<file path="src/rtl/debounce_pkg.sv">
// Purpose: shared state encoding and width helpers for button debounce logic.
// Latency: n/a (types and constant functions only).
// Backpressure: n/a.
package debounce_pkg;

   // FSM encoding shared by the debouncer and anything that inspects its state
   typedef enum logic [1:0] {
      IDLE         = 2'd0,
      PRESS_WAIT   = 2'd1,
      HELD         = 2'd2,
      RELEASE_WAIT = 2'd3
   } db_state_t;

   // Bits needed to hold values 0..max_val; never returns less than 1
   function automatic int cnt_width(input int max_val);
      return (max_val < 1) ? 1 : $clog2(max_val + 1);
   endfunction

   // Larger of two integers, used to size the shared repeat counter
   function automatic int max2(input int a, input int b);
      return (a > b) ? a : b;
   endfunction

endpackage

</file>
<file path="src/rtl/sync_2ff.sv">
// Purpose: 1-bit two-flop synchronizer for an asynchronous input, reset to 0.
// Latency: 2 clk edges from input change to output change.
// Backpressure: none; free-running.
module sync_2ff (
   input  logic clk,
   input  logic reset,
   input  logic d,
   output logic q
);

   logic meta_q, meta_d;
   logic sync_q, sync_d;

   // Shift chain: first stage may go metastable, second stage resolves it
   always_comb begin
      meta_d = d;
      sync_d = meta_q;
   end

   // Both stages clear on reset so no stale level leaks past reset
   always_ff @(posedge clk) begin
      if (reset) begin
         meta_q <= 1'b0;
         sync_q <= 1'b0;
      end else begin
         meta_q <= meta_d;
         sync_q <= sync_d;
      end
   end

   assign q = sync_q;

endmodule

</file>
<file path="src/rtl/button_debounce_pulse.sv">
// Purpose: debounce a raw button, emit one pulse per press (plus optional auto-repeat) and one per release.
// Latency: press/release visible DEBOUNCE_CYCLES+2 edges after the input settles; all outputs registered.
// Backpressure: none; pulses are fire-and-forget single cycles.
module button_debounce_pulse
   import debounce_pkg::*;
#(
   parameter int DEBOUNCE_CYCLES = 4,
   parameter int REPEAT_EN       = 0,
   parameter int REPEAT_DELAY    = 16,
   parameter int REPEAT_PERIOD   = 8
) (
   input  logic clk,
   input  logic reset,
   input  logic btn_in,
   output logic btn_level,
   output logic btn_pulse,
   output logic btn_repeat,
   output logic btn_release
);

   localparam int DB_W  = $clog2(DEBOUNCE_CYCLES + 1);
   localparam int RPT_W = cnt_width(max2(REPEAT_DELAY, REPEAT_PERIOD));

   // Counters compare against "last sample" values so no extra adder bit is needed
   localparam logic [DB_W-1:0]  DB_ONE         = DB_W'(1);
   localparam logic [DB_W-1:0]  DB_LAST        = DB_W'(DEBOUNCE_CYCLES - 1);
   localparam logic [RPT_W-1:0] RPT_ONE        = RPT_W'(1);
   localparam logic [RPT_W-1:0] RPT_DELAY_LAST = RPT_W'(REPEAT_DELAY - 1);
   localparam logic [RPT_W-1:0] RPT_PER_LAST   = RPT_W'(REPEAT_PERIOD - 1);

   logic             s;
   db_state_t        state_q, state_d;
   logic [DB_W-1:0]  db_cnt_q, db_cnt_d;
   logic [RPT_W-1:0] rpt_cnt_q, rpt_cnt_d;
   logic             rpt_first_q, rpt_first_d;
   logic             level_q, level_d;
   logic             pulse_q, pulse_d;
   logic             rpt_pulse_q, rpt_pulse_d;
   logic             release_q, release_d;
   logic             press_evt;
   logic             release_evt;
   logic             rpt_evt;
   logic [RPT_W-1:0] rpt_last;

   sync_2ff u_sync (
      .clk   (clk),
      .reset (reset),
      .d     (btn_in),
      .q     (s)
   );

   // State register plus every counter and registered output
   always_ff @(posedge clk) begin
      if (reset) begin
         state_q     <= IDLE;
         db_cnt_q    <= '0;
         rpt_cnt_q   <= '0;
         rpt_first_q <= 1'b1;
         level_q     <= 1'b0;
         pulse_q     <= 1'b0;
         rpt_pulse_q <= 1'b0;
         release_q   <= 1'b0;
      end else begin
         state_q     <= state_d;
         db_cnt_q    <= db_cnt_d;
         rpt_cnt_q   <= rpt_cnt_d;
         rpt_first_q <= rpt_first_d;
         level_q     <= level_d;
         pulse_q     <= pulse_d;
         rpt_pulse_q <= rpt_pulse_d;
         release_q   <= release_d;
      end
   end

   // Next state: count consecutive agreeing samples, any disagreement aborts the wait
   always_comb begin
      state_d  = state_q;
      db_cnt_d = db_cnt_q;
      unique case (state_q)
         IDLE: begin
            db_cnt_d = '0;
            if (s) begin
               if (DEBOUNCE_CYCLES == 1) begin
                  state_d = HELD;
               end else begin
                  state_d  = PRESS_WAIT;
                  db_cnt_d = DB_ONE;
               end
            end
         end
         PRESS_WAIT: begin
            if (!s) begin
               state_d  = IDLE;
               db_cnt_d = '0;
            end else if (db_cnt_q == DB_LAST) begin
               state_d  = HELD;
               db_cnt_d = '0;
            end else begin
               db_cnt_d = db_cnt_q + DB_ONE;
            end
         end
         HELD: begin
            db_cnt_d = '0;
            if (!s) begin
               if (DEBOUNCE_CYCLES == 1) begin
                  state_d = IDLE;
               end else begin
                  state_d  = RELEASE_WAIT;
                  db_cnt_d = DB_ONE;
               end
            end
         end
         RELEASE_WAIT: begin
            if (s) begin
               state_d  = HELD;
               db_cnt_d = '0;
            end else if (db_cnt_q == DB_LAST) begin
               state_d  = IDLE;
               db_cnt_d = '0;
            end else begin
               db_cnt_d = db_cnt_q + DB_ONE;
            end
         end
         default: begin
            state_d  = IDLE;
            db_cnt_d = '0;
         end
      endcase
   end

   // Outputs and repeat timer; repeat only advances on HELD cycles that stay high,
   // so a repeat can never coincide with a release in the fast-debounce case
   always_comb begin
      press_evt   = (state_q == IDLE || state_q == PRESS_WAIT) && (state_d == HELD);
      release_evt = (state_q == HELD || state_q == RELEASE_WAIT) && (state_d == IDLE);
      rpt_evt     = 1'b0;
      rpt_cnt_d   = rpt_cnt_q;
      rpt_first_d = rpt_first_q;
      rpt_last    = rpt_first_q ? RPT_DELAY_LAST : RPT_PER_LAST;
      if (press_evt) begin
         rpt_cnt_d   = '0;
         rpt_first_d = 1'b1;
      end else if ((REPEAT_EN != 0) && (state_q == HELD) && s) begin
         if (rpt_cnt_q == rpt_last) begin
            rpt_evt     = 1'b1;
            rpt_cnt_d   = '0;
            rpt_first_d = 1'b0;
         end else begin
            rpt_cnt_d = rpt_cnt_q + RPT_ONE;
         end
      end
      level_d     = (state_d == HELD) || (state_d == RELEASE_WAIT);
      pulse_d     = press_evt | rpt_evt;
      rpt_pulse_d = rpt_evt;
      release_d   = release_evt;
   end

   assign btn_level   = level_q;
   assign btn_pulse   = pulse_q;
   assign btn_repeat  = rpt_pulse_q;
   assign btn_release = release_q;

endmodule

</file>
<file path="config.mk">
export PLATFORM = ihp-sg13g2
export DESIGN_NAME = button_debounce_pulse
export DESIGN_NICKNAME = d
export VERILOG_FILES = /design/src/rtl/debounce_pkg.sv /design/src/rtl/sync_2ff.sv /design/src/rtl/button_debounce_pulse.sv
export SDC_FILE = /design/constraint.sdc
export NUM_CORES = 1
export LEC_CHECK = 0
export ABC_AREA = 1
export BUFFER_PORTS_ARGS = -buffer_cell sg13g2_buf_2
export CORE_AREA = 18 18 81 84
export DETAILED_ROUTE_END_ITERATION = 8
export DIE_AREA = 0 0 99 102
export GPL_TIMING_DRIVEN = 0
export MAX_ROUTING_LAYER = Metal4
export REMOVE_ABC_BUFFERS = 1
export SLEW_MARGIN = 30
export SYNTH_ARGS = -nofsm -noshare
export SYNTH_HDL_FRONTEND = slang
export SYNTH_SLANG_ARGS = --single-unit
</file>
<file path="constraint.sdc">
create_clock -name clk -period 1.5 [get_ports clk]
set_clock_uncertainty 0.05 [all_clocks]
set_input_delay 0.15 -clock clk [delete_from_list [all_inputs] [get_ports clk]]
set_output_delay 0.15 -clock clk [all_outputs]
set_load 0.03 [all_outputs]
</file>
== Word level (Yosys, flattened, before mapping) ==
Index checks and enable logic that the tools add are counted.
Storage, ports and cells
  register bits: 10
  output and inout port bits: 4
  bits of input ports: 3
Cells by class
  add/sub/neg operators: 1
  eq/ne operators: 6
  mux-type cells: 13
  reductions and logical operators: 7
Operator list (count)
  $mux 2: 6
  $pmux 3 s4: 1
  $mux 3: 3
  $eq 2x2->1 const B: 4
  $pmux 2 s4: 1
  $logic_not 2->1: 2
  $add 3x1->3 const B: 1
  $eq 3x2->1 const B: 1
  $logic_or 1x1->1: 3
  $eq 2x1->1 const B: 1
  $logic_and 1x1->1: 2
  $mux 1: 2

== Longest topological paths before layout ==
Gate-level depths: netlist (run 1).
  depth in word-level cells: 6
  depth in mapped cells: 6
  depth with buffers taken out: 6

== By module ==
Synthesis (run 1) repeated with hierarchy kept, for this count alone.
Unflattened totals
  cell total of the unflattened synthesis: 48
  area, all modules: 765.7 sq um
Modules (own cells, without submodules)
  button_debounce_pulse: area an instance 624.2 sq um, times used 1, cells each 41
  sync_2ff: area an instance 141.5 sq um, times used 1, cells each 7

== Worst setup path before layout (run 1) ==
Ideal clock, no wire load.
  path type: register -> register
  start point: register state_q[1]
  end point: register db_cnt_q[1]
  buffers on the path: 0
  setup slack: 769 ps
  arrival time: 560 ps
  cell stages (with the launch flop): 4
  cell sequence: dfrbpq_1 -> xnor2_1 -> nand2b_1 -> nor2_1
On the way
  word-level cells in the longest chain between the ends: 2
  elaborated cells on any way between the ends: 5
  classes of those cells: 3 x eq/ne; 1 x mux; 1 x reduce/logical
RTL lines
  start: declaration: line button_debounce_pulse.sv:32  | db_state_t state_q, state_d;
  start signal: assignment: line button_debounce_pulse.sv:64  | state_q <= state_d;
  $eq 2x2->1 (tied with other cells): line button_debounce_pulse.sv:79  | unique case (state_q)
  $pmux 3 s4 (*): line button_debounce_pulse.sv:79
  end signal: assignment: line button_debounce_pulse.sv:65  | db_cnt_q <= db_cnt_d;
  end: declaration: line button_debounce_pulse.sv:33  | logic [DB_W-1:0] db_cnt_q, db_cnt_d;
Every way passes the cells marked *; elsewhere a longest branch is shown, timed or not.
A chain may end at the register's enable or synchronous reset.

==> results of run 1 <==
power by group:
| part | switching [mW] | internal, mW | total, mW |
|---|---|---|---|
| Clock | 0.0489 | 0.0416 | 0.0907 |
| Sequential | 0.00129 | 0.327 | 0.328 |
| Combinational | 0.00772 | 0.00392 | 0.0116 |
worst max-delay path by stage:
stage / from / to / slack (ns)
final: state_q[1]$_SDFF_PP0_ / btn_level / 0.79
after global routing: state_q[1]$_SDFF_PP0_ / db_cnt_q[1]$_SDFF_PP0_ / 0.71
after CTS: state_q[1]$_SDFF_PP0_ / btn_level / 0.77
after detailed placement: db_cnt_q[1]$_SDFF_PP0_ / btn_pulse$_SDFF_PP0_ / 0.81
after global placement: db_cnt_q[1]$_SDFF_PP0_ / btn_release$_SDFF_PP0_ / 0.83
after floorplan: state_q[1]$_SDFF_PP0_ / db_cnt_q[1]$_SDFF_PP0_ / 0.77
per-layer routing:
metal   part of all wire (%)  GRT usage (%)  up-vias
Metal1                     -              -      157
Metal2                    52           3.06      107
Metal3                    48           2.94        0
Metal4                     0              0        0
Metal5                     0              -        -
stage by stage:
step / power [mW] / instances
after floorplan: 0.341 / 50
after global placement: 0.344 / 55
after detailed placement: 0.344 / 55
after CTS: 0.433 / 59
after global routing: 0.448 / 59
final: 0.430 / 59
cell usage in the layout (no fill, tap or decap), drive strengths merged:
cell type	count
buf	8
dfrbpq	9
nand2	8
tielo	1
tiehi	9
o21ai	1
nor2	4
nor2b	3
a21oi	2
inv	8
nor3	4
nand2b	1
xnor2	1
state kept, by name, indices dropped and copies added, names as in the netlist:
| name | cells |
|---|---|
| state_q | 2 |
| u_sync.meta_q | 1 |
| u_sync.q | 1 |
| btn_release | 1 |
| db_cnt_q | 3 |
| btn_pulse | 1 |
cells by family (layout without fill, tap and decap cells):
logic type / count (synthesis) / in the layout
compound gates: 3 / 3
buf+inv: 8 / 16
other cells: 2 / 10
simple gates: 20 / 20
xor+xnor: 1 / 1
flops: 9 / 9
cell type report:
class	instances	area, um2	area share (%)
Multi-Input combinational cell	24	216	25.5
Tie cell	10	72.6	8.57
Inverter	7	39.9	4.71
Sequential cell	9	441	52.0
Timing Repair Buffer	5	45.4	5.35
Clock inverter	1	5.44	0.642
Clock buffer	3	27.2	3.21
==> impl_metrics.csv, run 1 <==
group,metric,value,unit
timing,final_report_setup_violation_count,0,
clocking,cts_max_path_buffers,2,
yosys,synth_top_cells_by_count,"dfrbpq_1, inv_1, nand2_1, nor3_1",
setup_path,worst_ep_arrival_time,0.51,ns
setup_path,crit_path_max_incr_delay,0.22,ns
floorplanning,core_outline_area,4010,um2
cells_and_area,syn2layout_area_growth,17.9,%
floorplanning,initial_utilization,17.9,%
timing,final_period_minus_worst_setup_slack,0.712,ns
pwr,power_density,508,nW/um2
min_path,min_path_cells,2,
setup_path,crit_buf_inv,1,
timing,report.final.hold_viol_count,0,
floorplanning,die_height,102,um
pwr,ir_worst_vdd,2.79,mV
timing,timing.hold.ws,0.0863,ns
yosys,synth.mux.area_fraction,0,%
cells_and_area,layout-drive-gt1-share,22.0,%
global_route,grt_overflow_total,0,
timing,timing.final.max_slew_violations,0,
yosys,synth_largest_area_cell,"dfrbpq_1",
setup_path,startpoint_type,"register",
timing,tightest_pin_transition,0.136,ns
place,dp_worst_setup_slack,0.810,ns
yosys,yosys.area_share.simple,24.2,%
cells_and_area,insertedDiodeCount,0,
setup_path,ff2ff_setup_slack,0.79,ns
clocking,cts-htree-levels,1,
run,cap_viol_max_count,0,
clocking,clk_pin_slew_worst_paths,0.06,ns
floorplanning,die_area,10100,um2
yosys,synth_area_per_cell,16.7,um2
timing,setup_slack,0.788,ns
yosys,ys_seq_elements,9,
timing,fmax,1.40,GHz
status,outcome,"complete, no violations",
clocking,clk_root_buffer_cell,"buf_2",
yosys,yosys.cell_types.count,16,
detailed_routing,wire_length_on_metal2,469,um
clocking,clk_latency,0.16,ns
floorplanning,floorplan.tapcells,0,
cells_and_area,postLayoutCellArea,847,um2
timing,drv_fanout,0,
yosys,ys_warn_count,1,
global_route,grt_max_degree,7,
setup_path,critical_path_peak_fanout,4,
setup_path,rr_startpoint,"db_cnt_q[1]$_SDFF_PP0_",
yosys,synth_top_cells_by_area,"dfrbpq_1, nand2_1, nor3_1",
detailed_routing,antenna_violating_nets_post_route,0,
setup_path,timing.critical_path.required,1.30,ns
setup_path,critPathSlowestCell,"dfrbpq_1",
setup_path,cpLargestDelayFamily,"flip-flops",
yosys,netlist_instances,43,
detailed_routing,total_number_of_vias,264,
place,numPortBuffers,5,
detailed_routing,initialDrtViolationCount,8,
setup_path,crit_cells,1,
cells_and_area,fin_util,21.1,%
detailed_routing,finalWirelength,905,um
min_path,min_delay_worst_endpoint,"u_sync.meta_q$_SDFF_PP0_",
cells_and_area,fillers,297,
min_path,hold_path_startpoint,"btn_in",
cells_and_area,nNetsFinal,63,
place,detailed_place.area,815,um2
clocking,post_cts.repair.setup_buffers,0,
setup_path,r2r.worst_path.cells,4,
yosys,synth.most_common_cell,"dfrbpq_1",
clocking,cts_sinks,9,
timing,tns,0,ns
clocking,cts-resized-gates,0,
detailed_routing,routed_via_density,4.47,
floorplanning,std_cell_rows,17,
global_route,first_global_vias,281,
min_path,min_path_type,"in -> reg",
clocking,cts_tree,"built",
yosys,parity_gate_share_of_the_synthesized_area_counting_xor_and_xnor_cells,2.02,%
timing,period_share,47.5,%
clocking,holdBufCountCts,0,
yosys,dominant_combinational_cell_family_by_area_after_synthesis,"simple AND/OR/NAND/NOR gates",
detailed_routing,drt_drc_violations_left,0,
yosys,synth_ff_type,"dfrbpq_1",
global_route,antenna_violations_before_repair,0,
place,place.gp.congestion,0.584,
global_route,grt_first_pass_wirelength,1520,um
setup_path,cp_cell_sequence,"buf_2",
floorplanning,io_pins,7,
yosys,fraction_of_the_mapped_netlist_area_in_compound_gates,3.79,%
setup_path,reg2reg_to,"btn_release$_SDFF_PP0_",
setup_path,critical_path_class,"reg -> out",
clocking,cts_made_buffers,3,
place,hpwlAfterDp,740,um
setup_path,worstSetupEndpointType,"output pin",
pwr,power.static_leakage,197,nW
yosys,synth-seq-area-share,61.4,%
timing,slew_headroom,94.6,%
detailed_routing,drtPass1Iterations,2,
yosys,synthDominantCellAreaShare,61.4,%
floorplanning,dieWidth,99,um
global_route,grt.total_usage,2.07,%
detailed_routing,post_drt_wl_per_cell,15.3,um
yosys,synth.cell_area,719,um2
detailed_routing,dr_wl_metal3,435,um
timing,rsz0062_at_grt,"false",
detailed_routing,wl_metal4,0,um
Power figures use the tool's default switching activity.
==> run 2, diff against run 1 <==
ABC_AREA = 0   (was 1)
clock period = 0.8 ns   (was 1.5 ns; I/O delays follow)
==> run 2 against run 1 <==
  * Via count shrank 18%
  * Largest power group unchanged
  * Utilization fell by 1.2 points
  * Die area unchanged
  * Critical path depth increased by 2
  * Final cell count fell by 20%
==> impl_metrics.csv, run 2 <==
group,metric,value,unit
setup_path,worstSetupEndpointType,"register",
timing,rsz0062_at_grt,"true",
setup_path,cpLargestDelayFamily,"flip-flops",
clocking,clk_root_buffer_cell,"buf_2",
yosys,ys_seq_elements,9,
timing,timing.final.max_slew_violations,0,
floorplanning,die_height,102,um
pwr,power_density,1010,nW/um2
cells_and_area,nNetsFinal,51,
pwr,clkPwrFrac,20.9,%
floorplanning,dieWidth,99,um
pwr,swShare,13.2,%
clocking,clk_latency,0.15,ns
yosys,synth_top_cells_by_count,"dfrbpq_1, nor2b_1",
setup_path,cp_cell_sequence,"nand4_1, buf_2, mux2_1",
yosys,synth_largest_area_cell,"dfrbpq_1",
yosys,yosys.cell_types.count,15,
status,outcome,"complete, no violations",
yosys,netlist_instances,30,
setup_path,critPathSlowestCell,"dfrbpq_1",
cells_and_area,regMostFlops,"db_cnt_q",
floorplanning,initial_utilization,16.3,%
cells_and_area,layout_top_registers,"db_cnt_q: 3 flops, state_q: 2 flops",
yosys,synthDominantCellAreaShare,67.5,%
pwr,power.static_leakage,199,nW
timing,slew_headroom,96.1,%
floorplanning,io_pins,7,
setup_path,timing.critical_path.required,0.79,ns
yosys,ys_warn_count,1,
global_route,grt_overflow_total,0,
detailed_routing,total_number_of_vias,216,
detailed_routing,initialDrtViolationCount,22,
setup_path,critical_path_class,"reg -> reg",
pwr,p_int,0.700,mW
floorplanning,std_cell_rows,17,
timing,report.final.hold_viol_count,0,
setup_path,startpoint_type,"register",
global_route,grt_first_pass_wirelength,1450,um
place,place.gp.congestion,0.594,
clocking,clk_pin_slew_worst_paths,0.05,ns
place,hpwlAfterDp,660,um
clocking,cts_tree,"built",
clocking,cts_sinks,9,
detailed_routing,drt_drc_violations_left,0,
global_route,grt.total_usage,2.00,%
timing,timing.hold.ws,0.0214,ns
global_route,antenna_violations_before_repair,0,
yosys,synth-seq-area-share,67.5,%
place,numPortBuffers,5,
detailed_routing,routed_via_density,4.60,
pwr,fin_total_pwr,0.806,mW
floorplanning,core_outline_area,4010,um2
cells_and_area,regArea,445,um2
pwr,ir_worst_vdd,2.41,mV
pwr,power.switching,0.106,mW
yosys,synth_ff_type,"dfrbpq_1",
cells_and_area,multiInputGateArea,189,um2
cells_and_area,insertedDiodeCount,0,
timing,final_report_setup_violation_count,0,
detailed_routing,post_drt_wl_per_cell,17.5,um
setup_path,critical_path_peak_fanout,4,
yosys,synth.most_common_cell,"dfrbpq_1",
global_route,first_global_vias,241,
setup_path,crit_path_max_incr_delay,0.21,ns
cells_and_area,fillers,302,
floorplanning,floorplan.tapcells,0,
run,cap_viol_max_count,0,
pwr,power.share.combinational,2.6,%
timing,period_share,92.5,%
yosys,synth_top_cells_by_area,"dfrbpq_1, nor2b_1, and3_1",
cells_and_area,layout-drive-gt1-share,27.7,%
yosys,synth.cell_area,653,um2
floorplanning,die_area,10100,um2
setup_path,crit_buf_inv,1,
cells_and_area,largest_register_ffs,3,
detailed_routing,antenna_violating_nets_post_route,0,
timing,tightest_pin_transition,0.0983,ns
setup_path,worst_ep_arrival_time,0.73,ns
clocking,cts_max_path_buffers,2,
yosys,synth_area_per_cell,21.8,um2
timing,drv_fanout,0,
detailed_routing,finalWirelength,822,um
clocking,cts_made_buffers,3,
global_route,grt_max_degree,9,
timing,fmax,1.35,GHz
detailed_routing,drtPass1Iterations,2,
min_path,min_path_type,"in -> reg",
timing,final_period_minus_worst_setup_slack,0.740,ns
cells_and_area,commonest_cells_after_routing_fill_and_taps_aside,"tiehi, buf_2, dfrbpq_1",
pwr,power.sequential.fraction,76.5,%
clocking,holdBufCountCts,0,
cells_and_area,syn2layout_area_growth,22.5,%
clocking,cts-htree-levels,1,
==> run 2: area by class of cell <==
cell class | count | share of cell area, %
repair buffers | 6 | 6.80
clock buffers | 3 | 3.40
flip-flops and latches | 9 | 55.6
inverters | 1 | 0.907
clock inverters | 1 | 0.680
tie cells | 10 | 9.07
multi-input cells | 17 | 23.6
==> run 2: what timing repair did <==
item	4_1_cts	5_1_grt
pin swaps	1	1
resized for setup	0	3
setup buffers	1	0
endpoints found under the setup margin	1	6
==> run 2: layer usage <==
| metal | track usage, % | routed length (um) | vias up |
|---|---|---|---|
| Metal5 | - | 0 | - |
| Metal1 | - | - | 131 |
| Metal4 | 0 | 0 | 0 |
| Metal3 | 2.75 | 365 | 0 |
| Metal2 | 3.06 | 457 | 85 |
==> run 2: through the flow <==
| stage | cells | utilization (%) | setup slack, ns | TNS (ns) | area, um2 |
|---|---|---|---|---|---|
| 2_1_floorplan | 37 | - | 0.0240 | 0 | 704 |
| 3_3_place_gp | 42 | 18.7 | -0.0114 | -0.0114 | 749 |
| 3_5_place_dp | 42 | 18.7 | 0.00836 | 0 | 749 |
| 4_1_cts | 47 | 19.7 | 0.0303 | 0 | 791 |
| 5_1_grt | 47 | 20.0 | -0.0266 | -0.0711 | 800 |
| 6_report | 47 | 20.0 | 0.0598 | 0 | 800 |
==> run 2: kinds of logic (layout without fill, tap and decap cells) <==
group / count (synthesis) / count (layout) / share of synthesized area [%]
buffers and inverters: 2 / 11 / 2.22
xor gates and xnor gates: 1 / 1 / 2.22
other: 2 / 10 / 2.22
AOI/OAI and AO/OA: 3 / 3 / 5.00
muxes: 1 / 1 / 2.78
DFF: 9 / 9 / 67.5
and+or+nand+nor: 12 / 12 / 18.1
==> run 2: power by group through the flow <==
stage          logic (mW)  registers [mW]  clock network [mW]
6_report           0.0212           0.616               0.169
5_1_grt            0.0243           0.615               0.198
4_1_cts            0.0200           0.615               0.176
3_5_place_dp       0.0200           0.625                   0
3_3_place_gp       0.0193           0.624                   0
2_1_floorplan      0.0134           0.624                   0
==> run 2: path summary, 6_finish.rpt <==
kind	from	endpoint	slack [ns]	cells after the start
setup / recovery	db_cnt_q[1]$_SDFF_PP0_	state_q[1]$_SDFF_PP0_	0.06	3
hold / removal	btn_in	u_sync.meta_q$_SDFF_PP0_	0.02	2
setup reg to reg	db_cnt_q[1]$_SDFF_PP0_	state_q[1]$_SDFF_PP0_	0.06	3
hold reg to reg	u_sync.meta_q$_SDFF_PP0_	u_sync.q$_SDFF_PP0_	0.21	1
==> run 2: worst register-to-register path: stages, from the launching register on <==
cell and delay, ns:
dfrbpq_1 0.21, nand4_1 0.11, buf_2 0.12, mux2_1 0.13
